$ cat src/rtl/neuron_prog_ctrl_if.sv
// neuron_prog_ctrl_if: host word stream plus neuron-array write/broadcast buses
interface neuron_prog_ctrl_if #(
    parameter int FP_DATA_WIDTH   = 16,
    parameter int NEURON_ID_WIDTH = 9,
    parameter int Q_ADDR_WIDTH    = 4
);
    logic [FP_DATA_WIDTH-1:0]   ins;
    logic                       ins_valid;
    logic                       ins_ready;
    logic                       cfg_wr_en;
    logic [NEURON_ID_WIDTH-1:0] cfg_id;
    logic [FP_DATA_WIDTH-1:0]   cfg_vmem;
    logic [FP_DATA_WIDTH-1:0]   cfg_mu;
    logic                       q_wr_en;
    logic [Q_ADDR_WIDTH-1:0]    q_addr;
    logic [FP_DATA_WIDTH-1:0]   q_data;
    logic                       mu_bcast_valid;
    logic [FP_DATA_WIDTH-1:0]   mu_bcast_data;
    logic                       run;
    logic                       done;
    logic                       err;

    modport master (
        output ins, ins_valid,
        input  ins_ready, cfg_wr_en, cfg_id, cfg_vmem, cfg_mu, q_wr_en, q_addr, q_data,
               mu_bcast_valid, mu_bcast_data, run, done, err
    );

    modport slave (
        input  ins, ins_valid,
        output ins_ready, cfg_wr_en, cfg_id, cfg_vmem, cfg_mu, q_wr_en, q_addr, q_data,
               mu_bcast_valid, mu_bcast_data, run, done, err
    );
endinterface

$ cat src/rtl/neuron_prog_ctrl.sv
// neuron_prog_ctrl: parses the host word stream into neuron config/Q writes, then broadcasts the mu schedule
module neuron_prog_ctrl #(
    parameter int FP_DATA_WIDTH   = 16,
    parameter int NUM_NEURON      = 512,
    parameter int NEURON_ID_WIDTH = 9,
    parameter int MAX_ACTIVE      = 10,
    parameter int Q_ADDR_WIDTH    = 4,
    parameter int NUM_MU_STEPS    = 166
) (
    input logic              clk,
    input logic              reset_l,
    neuron_prog_ctrl_if.slave bus
);
    localparam int NW = $clog2(MAX_ACTIVE + 1);
    localparam int SW = $clog2(NUM_MU_STEPS + 1);

    typedef enum logic [3:0] {IDLE, SYNC, VMEM, MU, NID, QW, RUN, DONE, ERR} state_t;

    state_t                    state, state_d;
    logic [NW-1:0]             n_active, nrem;
    logic [Q_ADDR_WIDTH-1:0]   qcnt;
    logic [SW-1:0]             scnt;
    logic [FP_DATA_WIDTH-1:0]  vmem_buf, mu_buf;
    logic                      xfer, n_ok, id_ok, last_q;

    assign xfer   = bus.ins_valid && bus.ins_ready;
    assign n_ok   = bus.ins != '0 && bus.ins <= FP_DATA_WIDTH'(MAX_ACTIVE);
    assign id_ok  = bus.ins[FP_DATA_WIDTH-1:NEURON_ID_WIDTH] == '0 &&
                    {1'b0, bus.ins[NEURON_ID_WIDTH-1:0]} < (NEURON_ID_WIDTH + 1)'(NUM_NEURON);
    assign last_q = qcnt == Q_ADDR_WIDTH'(n_active - NW'(1));

    always_comb begin
        state_d = state;
        if (xfer)
            case (state)
                IDLE:    state_d = n_ok ? SYNC : ERR;
                SYNC:    state_d = &bus.ins ? VMEM : ERR;
                VMEM:    state_d = MU;
                MU:      state_d = NID;
                NID:     state_d = id_ok ? QW : ERR;
                QW:      state_d = !last_q ? QW : nrem == NW'(1) ? RUN : VMEM;
                RUN:     state_d = scnt == SW'(NUM_MU_STEPS - 1) ? DONE : RUN;
                default: state_d = state;
            endcase
    end

    always_ff @(posedge clk) begin
        if (!reset_l) begin
            state              <= IDLE;
            n_active           <= '0;
            nrem               <= '0;
            qcnt               <= '0;
            scnt               <= '0;
            vmem_buf           <= '0;
            mu_buf             <= '0;
            bus.ins_ready      <= 1'b1;
            bus.cfg_wr_en      <= 1'b0;
            bus.cfg_id         <= '0;
            bus.cfg_vmem       <= '0;
            bus.cfg_mu         <= '0;
            bus.q_wr_en        <= 1'b0;
            bus.q_addr         <= '0;
            bus.q_data         <= '0;
            bus.mu_bcast_valid <= 1'b0;
            bus.mu_bcast_data  <= '0;
            bus.run            <= 1'b0;
            bus.done           <= 1'b0;
            bus.err            <= 1'b0;
        end else begin
            state              <= state_d;
            bus.ins_ready      <= !(state_d inside {DONE, ERR});
            bus.run            <= state_d == RUN;
            bus.done           <= state_d == DONE;
            bus.err            <= state_d == ERR;
            bus.cfg_wr_en      <= xfer && state == NID && id_ok;
            bus.q_wr_en        <= xfer && state == QW;
            bus.mu_bcast_valid <= xfer && state == RUN;
            if (xfer)
                case (state)
                    IDLE: n_active <= bus.ins[NW-1:0];
                    SYNC: nrem <= n_active;
                    VMEM: vmem_buf <= bus.ins;
                    MU:   mu_buf <= bus.ins;
                    NID: if (id_ok) begin
                        bus.cfg_id   <= bus.ins[NEURON_ID_WIDTH-1:0];
                        bus.cfg_vmem <= vmem_buf;
                        bus.cfg_mu   <= mu_buf;
                        qcnt         <= '0;
                    end
                    QW: begin
                        bus.q_addr <= qcnt;
                        bus.q_data <= bus.ins;
                        qcnt       <= last_q ? '0 : qcnt + 1'b1;
                        if (last_q) nrem <= nrem - NW'(1);
                    end
                    RUN: begin
                        bus.mu_bcast_data <= bus.ins;
                        scnt              <= scnt + 1'b1;
                    end
                    default: ;
                endcase
        end
    end
endmodule

$ cat src/flat_wrapper.sv
// flat-port wrapper written by rule: the top's interface ports become plain ports
module neuron_prog_ctrl_flat 
#(
    parameter int FP_DATA_WIDTH   = 16,
    parameter int NUM_NEURON      = 512,
    parameter int NEURON_ID_WIDTH = 9,
    parameter int MAX_ACTIVE      = 10,
    parameter int Q_ADDR_WIDTH    = 4,
    parameter int NUM_MU_STEPS    = 166
)
  (clk, reset_l, bus_ins, bus_ins_valid, bus_ins_ready, bus_cfg_wr_en, bus_cfg_id, bus_cfg_vmem, bus_cfg_mu, bus_q_wr_en, bus_q_addr, bus_q_data, bus_mu_bcast_valid, bus_mu_bcast_data, bus_run, bus_done, bus_err);
  neuron_prog_ctrl_if #(.FP_DATA_WIDTH(FP_DATA_WIDTH), .NEURON_ID_WIDTH(NEURON_ID_WIDTH), .Q_ADDR_WIDTH(Q_ADDR_WIDTH)) bus_i ();
  input logic clk;
  input logic reset_l;
  input wire logic [$bits(bus_i.ins)-1:0] bus_ins;
  input wire logic [$bits(bus_i.ins_valid)-1:0] bus_ins_valid;
  output wire logic [$bits(bus_i.ins_ready)-1:0] bus_ins_ready;
  output wire logic [$bits(bus_i.cfg_wr_en)-1:0] bus_cfg_wr_en;
  output wire logic [$bits(bus_i.cfg_id)-1:0] bus_cfg_id;
  output wire logic [$bits(bus_i.cfg_vmem)-1:0] bus_cfg_vmem;
  output wire logic [$bits(bus_i.cfg_mu)-1:0] bus_cfg_mu;
  output wire logic [$bits(bus_i.q_wr_en)-1:0] bus_q_wr_en;
  output wire logic [$bits(bus_i.q_addr)-1:0] bus_q_addr;
  output wire logic [$bits(bus_i.q_data)-1:0] bus_q_data;
  output wire logic [$bits(bus_i.mu_bcast_valid)-1:0] bus_mu_bcast_valid;
  output wire logic [$bits(bus_i.mu_bcast_data)-1:0] bus_mu_bcast_data;
  output wire logic [$bits(bus_i.run)-1:0] bus_run;
  output wire logic [$bits(bus_i.done)-1:0] bus_done;
  output wire logic [$bits(bus_i.err)-1:0] bus_err;
  assign bus_i.ins = bus_ins;
  assign bus_i.ins_valid = bus_ins_valid;
  assign bus_ins_ready = bus_i.ins_ready;
  assign bus_cfg_wr_en = bus_i.cfg_wr_en;
  assign bus_cfg_id = bus_i.cfg_id;
  assign bus_cfg_vmem = bus_i.cfg_vmem;
  assign bus_cfg_mu = bus_i.cfg_mu;
  assign bus_q_wr_en = bus_i.q_wr_en;
  assign bus_q_addr = bus_i.q_addr;
  assign bus_q_data = bus_i.q_data;
  assign bus_mu_bcast_valid = bus_i.mu_bcast_valid;
  assign bus_mu_bcast_data = bus_i.mu_bcast_data;
  assign bus_run = bus_i.run;
  assign bus_done = bus_i.done;
  assign bus_err = bus_i.err;
  neuron_prog_ctrl #(.FP_DATA_WIDTH(FP_DATA_WIDTH), .NUM_NEURON(NUM_NEURON), .NEURON_ID_WIDTH(NEURON_ID_WIDTH), .MAX_ACTIVE(MAX_ACTIVE), .Q_ADDR_WIDTH(Q_ADDR_WIDTH), .NUM_MU_STEPS(NUM_MU_STEPS)) u_core (.clk(clk), .reset_l(reset_l), .bus(bus_i));
endmodule
$ cat config.mk
export PLATFORM = ihp-sg13g2
export DESIGN_NAME = neuron_prog_ctrl_flat
export DESIGN_NICKNAME = d
export VERILOG_FILES = /design/src/rtl/neuron_prog_ctrl_if.sv /design/src/rtl/neuron_prog_ctrl.sv /design/src/flat_wrapper.sv
export SDC_FILE = /design/constraint.sdc
export NUM_CORES = 1
export LEC_CHECK = 0
export BUFFER_PORTS_ARGS = -buffer_cell sg13g2_buf_4
export CORE_ASPECT_RATIO = 1.25
export CORE_MARGIN = 20
export CORE_UTILIZATION = 50
export CTS_CLUSTER_SIZE = 5
export DETAILED_ROUTE_END_ITERATION = 10
export PLACE_DENSITY = 0.73
export SETUP_SLACK_MARGIN = 0.3
export SLEW_MARGIN = 30
export SYNTH_ARGS = -nofsm -noshare
export SYNTH_HDL_FRONTEND = slang
export SYNTH_SLANG_ARGS = --single-unit
$ cat constraint.sdc
create_clock -name clk -period 2 [get_ports clk]
set_clock_uncertainty 0.2 [all_clocks]
set_input_delay 0.2 -clock clk [delete_from_list [all_inputs] [get_ports clk]]
set_output_delay 0.2 -clock clk [all_outputs]
set_load 0.01 [all_outputs]
==> results of run 1 <==
==> flip-flops by register name, summed over array words and instances, names as in the netlist, 8 cells and up <==
register	cells
u_core.bus.q_data	16
u_core.bus.cfg_vmem	16
u_core.bus.cfg_id	9
u_core.bus.mu_bcast_data	16
u_core.scnt	8
u_core.bus.cfg_mu	16
u_core.vmem_buf	16
u_core.mu_buf	16
==> how the worst max path moves through the flow <==
stage / start / to / cells past startpoint
2_1_floorplan: u_core.state[3] / u_core.scnt[7] / 10
3_3_place_gp: bus_ins[13] / u_core.bus.cfg_vmem[0] / 9
3_5_place_dp: bus_ins[13] / u_core.bus.cfg_id[5] / 9
4_1_cts: u_core.state[3] / u_core.qcnt[3] / 8
5_1_grt: u_core.n_active[0] / u_core.bus.err / 7
6_report: u_core.n_active[0] / u_core.bus.err / 7
==> worst max-delay path: stages, from the launching register on <==
cell and delay (ns):
dfrbpq_1 0.26, or3_1 0.15, nand4_1 0.15, and3_1 0.14, o21ai_1 0.16, a22oi_1 0.16, nor3_1 0.18, and2_1 0.13
==> per-stage QoR <==
| stage | cells | total power, mW |
|---|---|---|
| after CTS | 1044 | 7.42 |
| after floorplan | 849 | 3.95 |
| after global placement | 967 | 4.00 |
| after global routing | 1051 | 7.60 |
| after detailed placement | 967 | 4.01 |
| final | 1051 | 7.41 |
==> power breakdown <==
part | switching (mW) | total [mW] | internal [mW]
Clock | 1.02 | 3.40 | 2.39
Combinational | 0.122 | 0.191 | 0.0695
Sequential | 0.00963 | 3.82 | 3.81
==> cell usage in the layout (no fill, tap or decap), drive strengths merged, types with 16 or more instances in the layout <==
master	instances
buf	237
nand2	149
tiehi	140
dfrbpq	140
a21oi	128
o21ai	69
nand2b	40
inv	24
nor2	21
dlygate4sd3	16
==> synth_stat cells, drive strengths merged <==
cell / number / share of area, %
nand2: 149 / 9.1
dfrbpq: 140 / 58
a21oi: 128 / 9.8
o21ai: 69 / 5.3
buf: 63 / 4.4
nand2b: 40 / 3.1
nor2: 21 / 1.3
inv: 12 / 0.55
nand4: 12 / 1.1
and2: 10 / 0.76
nor3: 9 / 0.75
nand3: 6 / 0.46
nor4: 6 / 0.64
or3: 6 / 0.64
xnor2: 6 / 0.73
a22oi: 5 / 0.46
a221oi: 4 / 0.49
mux2: 4 / 0.61
nor2b: 4 / 0.34
xor2: 4 / 0.49
and3: 3 / 0.32
or2: 3 / 0.23
or4: 2 / 0.24
a21o: 1 / 0.11
and4: 1 / 0.12
nand3b: 1 / 0.11
tiehi: 1 / 0.061
==> kinds of logic after synthesis <==
group / count (synthesis) / share of synthesized area (%)
and+or+nand+nor: 273 / 19.2
AOI/OAI and AO/OA: 207 / 16.1
DFF: 140 / 57.8
buffers and inverters: 75 / 4.97
xor gates and xnor gates: 10 / 1.22
muxes: 4 / 0.612
other: 1 / 0.0612
==> layer usage <==
metal | track usage [%] | vias up | share of wire (%)
Metal1 | - | 3062 | -
Metal2 | 25.5 | 2724 | 57
Metal3 | 12.9 | 194 | 39
Metal4 | 0.595 | 11 | 4.4
Metal5 | 0 | - | 0.19
==> repair_timing <==
item / in CTS / in global routing
gates resized for setup: 2 / 17
hold endpoints to repair: 73 / 0
hold buffers: 16 / 0
setup endpoints to repair: 8 / 64
setup buffers: 0 / 7
pin swaps: 0 / 4
==> area by class of cell <==
class / count / area [sq um]
inverters: 12 / 67.1
repair buffers: 204 / 2430
clock buffers: 49 / 1500
multi-input cells: 494 / 4430
fillers: 1026 / 6450
flip-flops and latches: 140 / 6860
tie cells: 140 / 1020
clock inverters: 12 / 65.3
==> key figures, run 1 <==
Cells and area
  – Fraction of layout cells with a size suffix above 1: 17.7%
  – Syn-to-layout area delta: 38.1%
  – Diodes inserted: 0
  – Final #Nets: 1060
  – Layout Utilization: 71.8%
  – Post-route cell area: 0.0164 sq mm

Critical path
  – Worst EP arrival: 1.69 ns
  – Reg2reg path depth: 7
  – Worst R2R End: u_core.bus.err
  – RR Startpoint: u_core.n_active[0]
  – Worst setup path class: reg2reg
  – Setup slack, reg-to-reg: 0.36 ns
  – Worst Path Required: 2.04 ns
  – CP max FO: 8
  – CP Launch Type: flop
  – Crit path capture type: flop

Placed design
  – PortBufs: 102
  – Routability cong.: 0.493
  – Placed instance area: 0.0144 sq mm
  – Hpwl dp: 19.6 mm
  – DP Worst Slack: 0.193 ns

Detailed routing
  – Pre-antenna DRT Iters: 5
  – Total Routed Length: 26.4 mm
  – Vias per Instance: 5.70
  – Routed Metal4 length: 1.16 mm
  – Initial detailed-routing violation count: 379
  – Via count: 5991
  – Routed len/inst: 25.1 microns
  – DR WL Metal3: 10.2 mm
  – Final ANT Viol Nets: 0
  – Metal2 WL: 15.0 mm
  – Residual DRC: 0

STA
  – Pins over their fanout limit: 1
  – Fin Hold WS: 0.0399 ns
  – Highest clock rate: 0.609 GHz
  – Pin slew with the least headroom to its limit: 0.324 ns
  – Final hold vios: 0
  – Max Slew Vio Count: 0
  – Worst Setup Slack, final: 0.359 ns
  – Slew HR: 87.1%
  – Sum of negative setup slack: 0 ns
  – Tcrit/Tclk final: 82.0%
  – RSZ-0062 raised after global routing: false
  – Minimum clock period: 1.64 ns
  – Setup violators final: 0

CTS
  – Cts bufs inserted: 49
  – Clk sinks: 140
  – Clock Path Buffers: 3
  – Clock Latency Late Sink: 0.36 ns
  – Clock root buffer: buf_8
  – H-tree lvl count: 5
  – CTS tree: done
  – Clock transition at path regs: 0.02 ns

Synthesis
  – Cells after synthesis: 710
  – Syn Std Cell Area: 0.0119 sq mm
  – Post-synthesis sequential area ratio: 57.8%
  – Yosys reg bits: 140
  – Avg Cell Area, Syn: 16.7 sq um
  – Yosys synthesis warning count: 1
  – Netlist cell types: 36

Global routing
  – First-pass GRT wire length: 40.5 mm
  – GRT overflow: 0
  – Gr usage total: 9.39%
  – Vias in the first global route: 5929
  – Initial antenna violation count: 0
  – Largest net degree at the start of global routing: 17

Die
  – Die Width: 178 microns
  – Core ar.: 0.0228 sq mm
  – Initial Util: 52.0%
  – Rows: 44
  – Ports: 103
  – Tap Cells: 0
  – Die area: 0.0377 sq mm
  – Die Y: 212 microns

Min path
  – Min-Delay Endpoint: u_core.n_active[0]
  – Worst min-delay path category: in2reg
  – Hold Crit Start: bus_ins[0]
  – WHS Path Cells: 4

Run
  – Max-cap violations: 0

Power and ir drop
  – Power Density: 452 mW/mm^2
  – Peak supply drop: 7.69 mV
  – Pleak: 523 nW

Outcome
  – Status: finished, violations left
  – Failing checks: max-fanout violations
(Power assumes the default switching activity.)
==> inputs of run 2 (changes only) <==
Settings changed: ABC_AREA set to 1, PLACE_DENSITY 0.73 to 0.76.
Clock period 2 ns to 1.4 ns, I/O delays scaled along.
==> run 2 against run 1 <==
Effect of this change: the flow finishes with violations (max-fanout violations, negative setup slack); count of clock-buffer cells in the layout is the same; sequential share of layout area shrank 4.8 points; wire length grew 29%; final cell count grew 14%; flip-flop and latch count is the same.
==> key figures, run 2 <==
Outcome
  – Status: finished, violations left (unchanged)
  – Failing checks: max-fanout violations, negative setup slack (was max-fanout violations)

Die
  – Die Y: 211 microns (was 212 microns)
  – Initial Util: 51.7% (was 52.0%)
  – Ports: 103 (unchanged)
  – Die area: 0.0373 sq mm (was 0.0377 sq mm)
  – Tap Cells: 0 (unchanged)
  – Die Width: 177 microns (was 178 microns)
  – Core ar.: 0.0227 sq mm (was 0.0228 sq mm)
  – Rows: 44 (unchanged)

Global routing
  – Gr usage total: 10.3% (was 9.39%)
  – Grt Metal2 use: 29.0% (was 25.5%)
  – Initial antenna violation count: 0 (unchanged)
  – First-pass GRT wire length: 43.7 mm (was 40.5 mm)
  – Routing usage on Metal4: 0.711% (was 0.595%)
  – Vias in the first global route: 6245 (was 5929)
  – Largest net degree at the start of global routing: 17 (unchanged)
  – GR peak layer: Metal2 (unchanged)
  – GRT overflow: 0 (unchanged)
  – Metal3 GRT Util: 13.5% (was 12.9%)

Critical path
  – RR Startpoint: u_core.state[2] (was u_core.n_active[0])
  – Worst R2R End: u_core.bus.q_data[15] (was u_core.bus.err)
  – Critical Path Slowest Stage Cell: dfrbpq_2 (was dfrbpq_1)
  – Worst Path Required: 1.43 ns (was 2.04 ns)
  – CP max FO: 8 (unchanged)
  – CP Launch Type: flop (unchanged)
  – Crit path capture type: flop (unchanged)
  – Critical path cell sequence: inv_4 > buf_8 > nor2_2 > buf_1 > nand2_2 > nor2_2 > buf_2 > buf_8 > buf_8 > buf_16 > o21ai_1 > a21oi_1 (was or3_1 > nand4_1 > and3_1 > o21ai_1 > a22oi_1 > nor3_1 > and2_1)
  – Reg2reg path depth: 12 (was 7)
  – Worst Path Buf+Inv: 7 (was 0)
  – Family with the most delay on the worst path: buffers and inverters (was simple AND/OR/NAND/NOR gates)
  – Worst EP arrival: 1.62 ns (was 1.69 ns)
  – Setup slack, reg-to-reg: -0.19 ns (was 0.36 ns)
  – CP max stage delay: 0.20 ns (was 0.26 ns)
  – Most used cell, CP: buf_8
  – Worst setup path class: reg2reg (unchanged)
  – CP Launch Point: u_core.state[2] (was u_core.n_active[0])

CTS
  – Cts bufs inserted: 49 (unchanged)
  – CTS tree: done (unchanged)
  – Clk sinks: 140 (unchanged)
  – Clock transition at path regs: 0.03 ns (was 0.02 ns)
  – Clock root buffer: buf_8 (unchanged)
  – Clock Path Buffers: 3 (unchanged)
  – Clock Latency Late Sink: 0.37 ns (was 0.36 ns)
  – H-tree lvl count: 5 (unchanged)

STA
  – Slew HR: 91.5% (was 87.1%)
  – Highest clock rate: 0.629 GHz (was 0.609 GHz)
  – Minimum clock period: 1.59 ns (was 1.64 ns)
  – Final hold vios: 0 (unchanged)
  – Worst Setup Slack, final: -0.190 ns (was 0.359 ns)
  – Sum of negative setup slack: -7.33 ns (was 0 ns)
  – Fin Hold WS: 0.0262 ns (was 0.0399 ns)
  – Setup violators final: 104 (was 0)
  – Pins over their fanout limit: 1 (unchanged)
  – Max Slew Vio Count: 0 (unchanged)
  – Pin slew with the least headroom to its limit: 0.213 ns (was 0.324 ns)
  – RSZ-0062 raised after global routing: true (was false)
  – Tcrit/Tclk final: 114% (was 82.0%)

Min path
  – Min-Delay Endpoint: u_core.bus.q_addr[2] (was u_core.n_active[0])
  – Hold Crit Start: reset_l (was bus_ins[0])
  – WHS Path Cells: 5 (was 4)
  – Worst min-delay path category: in2reg (unchanged)

Power and ir drop
  – Power Density: 587 mW/mm^2 (was 452 mW/mm^2)
  – Sw Share: 17.0% (was 15.5%)
  – Logic pwr share: 4.3% (was 2.6%)
  – Peak supply drop: 34.4 mV (was 7.69 mV)
  – Fraction of power consumed by sequential logic: 50.2% (was 51.5%)
  – Int Power: 9.03 mW (was 6.26 mW)
  – Pleak: 458 nW (was 523 nW)
  – P_sw: 1.85 mW (was 1.15 mW)
  – Clock Power Share: 45.5% (was 45.9%)

Synthesis
  – Area contributors post-synth: dfrbpq_1 (59%), a21oi_1 (10%), o21ai_1 (9.4%) (was dfrbpq_1 (58%), a21oi_1 (9.8%), nand2_1 (9.1%))
  – Cells after synthesis: 742 (was 710)
  – Top-count cell post-synth: dfrbpq_1 (was nand2_1)
  – Yosys reg bits: 140 (unchanged)
  – Synth top area share: 58.6% (was 57.8%)
  – Post-synthesis sequential area ratio: 58.6% (was 57.8%)
  – Netlist cell types: 26 (was 36)
  – Synth cell count leaders: dfrbpq_1 (140), inv_1 (133), a21oi_1 (129), o21ai_1 (122), nand2_1 (53) (was nand2_1 (148), dfrbpq_1 (140), a21oi_1 (128), o21ai_1 (69), buf_1 (48))
  – Yosys synthesis warning count: 1 (unchanged)
  – Cell taking the most area after synthesis: dfrbpq_1 (unchanged)
  – Avg Cell Area, Syn: 15.8 sq um (was 16.7 sq um)
  – Syn Std Cell Area: 0.0117 sq mm (was 0.0119 sq mm)
  – Main synth FF type: dfrbpq_1 (unchanged)

Placed design
  – Hpwl dp: 18.5 mm (was 19.6 mm)
  – Dpl cells: 1041 (was 967)
  – PortBufs: 102 (unchanged)
  – Routability cong.: 0.512 (was 0.493)

Detailed routing
  – Pre-antenna DRT Iters: 5 (unchanged)
  – Via count: 7023 (was 5991)
  – Routed len/inst: 28.5 microns (was 25.1 microns)
  – Residual DRC: 0 (unchanged)
  – Initial detailed-routing violation count: 591 (was 379)
  – Vias per Instance: 5.88 (was 5.70)
  – Total Routed Length: 34.1 mm (was 26.4 mm)
  – Final ANT Viol Nets: 0 (unchanged)

Cells and area
  – Fraction of layout cells with a size suffix above 1: 26.0% (was 17.7%)
  – Diodes inserted: 0 (unchanged)
  – Layout Cells excl Fill: 1194 (was 1051)
  – Final #Nets: 1203 (was 1060)
  – Syn-to-layout area delta: 58.3% (was 38.1%)
  – Commonest non-fill, non-tap cell in the layout: tiehi (was nand2_1)
  – Layout fillers: 738 (was 1026)
  – Commonest cells after routing, fill and taps aside: tiehi (140), inv_1 (138), dfrbpq_1 (131) (was nand2_1 (148), tiehi (140), dfrbpq_1 (138))

Run
  – Max-cap violations: 0 (unchanged)
run 2: changes by cell type in the layout (fill, tap and decap cells not counted), sizes merged, moves of 6 or more:
| cell | previous run | this run |
|---|---|---|
| nand2b | 40 | 7 |
| and2 | 10 | 1 |
| buf | 237 | 326 |
| o21ai | 69 | 122 |
| nor3 | 9 | 19 |
| inv | 24 | 146 |
| dlygate4sd3 | 16 | 25 |
| nand2 | 149 | 57 |
| or3 | 6 | 0 |
| nor2 | 21 | 48 |
| nand4 | 12 | 2 |
run 2: routing by layer:
metal / vias to the layer above / wire length, microns
Metal5: - / 29
Metal4: 6 / 4120
Metal3: 457 / 12100
Metal2: 3288 / 17800
Metal1: 3272 / -
run 2: how the worst max path moves through the flow:
stage / endpoint / slack, ns / depth (start not counted)
after floorplan: u_core.scnt[7] / -0.008 / 11
after global placement: u_core.bus.ins_ready / -0.08 / 12
after detailed placement: u_core.qcnt[1] / -0.11 / 11
after CTS: u_core.scnt[0] / -0.003 / 14
after global routing: u_core.bus.q_data[12] / -0.31 / 12
final: u_core.bus.q_data[15] / -0.19 / 12
run 2: stage by stage:
step                total power, mW  setup slack (ns)  cell area (sq um)  util [%]
floorplan                      5.70          -0.00835              12800         -
global placement               5.82           -0.0773              14800      65.1
detailed placement             5.82            -0.105              14800      65.1
CTS                            10.8          -0.00299              17700      78.2
global route                   11.1            -0.309              18500      81.8
finish                         10.9            -0.190              18500      81.8
run 2: layout make-up:
type	instances	area, sq um	area share, %
sequential	140	6870	37.1
clock buffer	49	1500	8.11
inverter	134	758	4.09
tie	140	1020	5.48
clock inverter	12	65.3	0.352
multi-input combinational	416	3980	21.4
timing repair buffer	303	4350	23.5
run 2: power groups by stage:
stage | Clock [mW] | Combinational, mW | Sequential [mW]
floorplan | 0 | 0.209 | 5.50
global placement | 0 | 0.316 | 5.51
detailed placement | 0 | 0.318 | 5.51
CTS | 4.89 | 0.400 | 5.46
global route | 5.17 | 0.501 | 5.47
finish | 4.95 | 0.464 | 5.47
run 2: kinds of logic after synthesis:
| kind of cell | share of synthesized area [%] |
|---|---|
| xor+xnor | 0.991 |
| compound gates | 19.6 |
| flops | 58.6 |
| other cells | 0.0620 |
| buf+inv | 9.71 |
| simple gates | 11.1 |
run 2: what timing repair did:
| action | 4_1_cts | 5_1_grt |
|---|---|---|
| pin swaps | 22 | 25 |
| hold buffers | 26 | 0 |
| setup buffers | 39 | 27 |
| gates resized for setup | 101 | 74 |
| setup endpoints to repair | 139 | 141 |
| hold endpoints to repair | 92 | 0 |
run 2: worst register-to-register path, stage by stage (launching register included):
cell and delay (ns):
dfrbpq_2 0.20, inv_4 0.03, buf_8 0.07, nor2_2 0.11, buf_1 0.11, nand2_2 0.09, nor2_2 0.11, buf_2 0.10
buf_8 0.10, buf_8 0.09, buf_16 0.07, o21ai_1 0.07, a21oi_1 0.12
==> inputs of run 3 (changes only) <==
Settings changed: CORE_ASPECT_RATIO 1.25 to 2.
==> run 3 against run 2 <==
Effect of this change: the run ends with negative hold slack, max-fanout violations, negative setup slack unresolved; sequential power barely moved; highest routed layer unchanged; worst hold slack got worse by 0.11 ns; final cell count rose by 2.1%; critical path type is now in2reg; via count rose by 7.5%; critical path depth fell by 1; setup slack improved by 0.012 ns; combinational power rose by 5.0%.
==> key figures, run 3 (same netlist as run 2, synthesis figures left out) <==
Global routing
  – GRT overflow: 0 (unchanged)
  – First-pass GRT wire length: 47.3 mm (was 43.7 mm)
  – Gr usage total: 11.5% (was 10.3%)
  – Largest net degree at the start of global routing: 17 (unchanged)
  – Initial antenna violation count: 0 (unchanged)
  – Vias in the first global route: 6410 (was 6245)

Detailed routing
  – Routed Metal4 length: 6.34 mm (was 4.12 mm)
  – Routed len/inst: 32.1 microns (was 28.5 microns)
  – Residual DRC: 0 (unchanged)
  – Total Routed Length: 39.1 mm (was 34.1 mm)
  – Initial detailed-routing violation count: 798 (was 591)
  – DR WL Metal3: 12.5 mm (was 12.1 mm)
  – Pre-antenna DRT Iters: 5 (unchanged)
  – Metal2 WL: 20.3 mm (was 17.8 mm)
  – Vias per Instance: 6.19 (was 5.88)
  – Final ANT Viol Nets: 0 (unchanged)
  – Via count: 7547 (was 7023)

Critical path
  – Worst EP arrival: 1.63 ns (was 1.62 ns)
  – CP max FO: 3 (was 8)
  – Family with the most delay on the worst path: simple AND/OR/NAND/NOR gates (was buffers and inverters)
  – Most used cell, CP: nor2_1 (was buf_8)
  – CP Launch Type: input pin (was flop)
  – Crit path capture type: flop (unchanged)
  – Critical Path Slowest Stage Cell: dlygate4sd3_1 (was dfrbpq_2)
  – CP max stage delay: 0.43 ns (was 0.20 ns)
  – Worst Path Required: 1.45 ns (was 1.43 ns)
  – Worst Path Buf+Inv: 3 (was 7)
  – Worst setup path class: in2reg (was reg2reg)
  – Critical path cell sequence: buf_4 > dlygate4sd3_1 > inv_1 > a21oi_1 > nor2_1 > nor3_1 > nor2b_1 > nand3_1 > a21oi_2 > nor2b_2 > nor2_1 (was inv_4 > buf_8 > nor2_2 > buf_1 > nand2_2 > nor2_2 > buf_2 > buf_8 > buf_8 > buf_16 > o21ai_1 > a21oi_1)

STA
  – Pins over their fanout limit: 1 (unchanged)
  – Pin slew with the least headroom to its limit: 0.292 ns (was 0.213 ns)
  – Worst Setup Slack, final: -0.179 ns (was -0.190 ns)
  – Max Slew Vio Count: 0 (unchanged)
  – Fin Hold WS: -0.0857 ns (was 0.0262 ns)
  – Tcrit/Tclk final: 113% (was 114%)
  – Final hold vios: 1 (was 0)
  – Highest clock rate: 0.633 GHz (was 0.629 GHz)
  – Setup violators final: 90 (was 104)
  – Minimum clock period: 1.58 ns (was 1.59 ns)
  – Slew HR: 88.4% (was 91.5%)
  – RSZ-0062 raised after global routing: true (unchanged)

Min path
  – Worst min-delay path category: in2reg (unchanged)

Run
  – Max-cap violations: 0 (unchanged)

Cells and area
  – Fraction of layout cells with a size suffix above 1: 28.5% (was 26.0%)
  – Multi-input gate area: 0.00404 sq mm (was 0.00398 sq mm)
  – Layout Cells excl Fill: 1219 (was 1194)
  – Diodes inserted: 0 (unchanged)
  – Final #Nets: 1228 (was 1203)
  – Syn-to-layout area delta: 67.5% (was 58.3%)
  – FF/Latch Area: 0.00687 sq mm (unchanged)
  – Layout fillers: 624 (was 738)
  – Commonest non-fill, non-tap cell in the layout: tiehi (unchanged)
  – Commonest cells after routing, fill and taps aside: tiehi (140), inv_1 (136), dfrbpq_1 (131) (was tiehi (140), inv_1 (138), dfrbpq_1 (131))

Outcome
  – Failing checks: negative hold slack, max-fanout violations, negative setup slack (was max-fanout violations, negative setup slack)
  – Status: finished, violations left (unchanged)

Power and ir drop
  – Int Power: 9.03 mW (about the same)
  – P_sw: 1.90 mW (was 1.85 mW)
  – Fraction of power consumed by sequential logic: 50.0% (was 50.2%)
  – Clock Power Share: 45.5% (about the same)
  – Sw Share: 17.4% (was 17.0%)
  – Pleak: 444 nW (was 458 nW)
  – Power Density: 557 mW/mm^2 (was 587 mW/mm^2)
  – Logic pwr share: 4.5% (was 4.3%)
  – Peak supply drop: 11.9 mV (was 34.4 mV)

Placed design
  – Hpwl dp: 20.2 mm (was 18.5 mm)
  – Dpl cells: 1069 (was 1041)
  – Routability cong.: 0.485 (was 0.512)
  – PortBufs: 102 (unchanged)

Die
  – Die area: 0.0380 sq mm (was 0.0373 sq mm)
  – Core ar.: 0.0229 sq mm (was 0.0227 sq mm)
  – Die Width: 148 microns (was 177 microns)
  – Rows: 56 (was 44)
  – Ports: 103 (unchanged)
  – Die Y: 256 microns (was 211 microns)
  – Initial Util: 51.2% (was 51.7%)
  – Tap Cells: 0 (unchanged)

CTS
  – Clock Path Buffers: 3 (unchanged)
  – Clock transition at path regs: 0.02 ns (was 0.03 ns)
  – CTS tree: done (unchanged)
  – Hold Buf Count CTS: 22 (was 26)
  – Clock Latency Late Sink: 0.37 ns (about the same)
  – Clock root buffer: buf_8 (unchanged)
  – Clk sinks: 140 (unchanged)
  – H-tree lvl count: 5 (unchanged)
  – Cts bufs inserted: 49 (unchanged)
==> run 3: tightest hold or removal path, stage by stage <==
cell and delay (ns):
buf_4 0.06, nand2_2 0.06, buf_1 0.10, nor3_1 0.08
==> run 3: through the flow <==
stage          instance area [sq um]  util, %  setup TNS (ns)  setup WS, ns  power (mW)
2_1_floorplan                  12800        -        -0.00835      -0.00835        5.70
3_3_place_gp                   15000     65.7          -0.896        -0.203        5.84
3_5_place_dp                   15000     65.7           -1.58        -0.222        5.84
4_1_cts                        18500     80.9         -0.0163      -0.00611        10.8
5_1_grt                        19600     85.8          -12.75        -0.218        11.1
6_report                       19600     85.8           -5.16        -0.179        10.9
==> run 3: power by group through the flow <==
| stage | combinational, mW | clock [mW] | sequential [mW] |
|---|---|---|---|
| after floorplan | 0.209 | 0 | 5.50 |
| after global placement | 0.337 | 0 | 5.51 |
| after detailed placement | 0.337 | 0 | 5.51 |
| after CTS | 0.403 | 4.90 | 5.47 |
| after global routing | 0.520 | 5.14 | 5.47 |
| final | 0.487 | 4.98 | 5.47 |
==> run 3: timing repair <==
action	4_1_cts	5_1_grt
endpoints found under the setup margin	139	140
resized for setup	153	85
hold endpoints to repair	97	1
pin swaps	34	45
setup buffers	35	32
==> run 3: layer usage <==
layer	vias up	GRT usage [%]	part of all wire [%]
Metal4	14	2.41	16
Metal1	3317	-	-
Metal3	663	12.8	32
Metal2	3553	33.4	52
Metal5	-	0	0.072
==> run 3: final timing paths <==
path                                  to  cells past startpoint                   start  slack (ns)
setup / recovery    u_core.bus.ins_ready                     11              bus_ins[0]       -0.18
hold / removal        u_core.bus.q_wr_en                      4           bus_ins_valid       -0.09
setup reg to reg   u_core.bus.q_data[14]                     11         u_core.state[2]       -0.15
hold reg to reg   u_core.bus.cfg_vmem[4]                      2  u_core.bus.cfg_vmem[4]        0.09
==> run 3: layout make-up <==
type | count | area share [%]
Multi-Input combinational cell | 416 | 20.6
Clock buffer | 49 | 7.67
Inverter | 134 | 3.90
Clock inverter | 12 | 0.333
Sequential cell | 140 | 35.0
Tie cell | 140 | 5.18
Timing Repair Buffer | 328 | 27.3
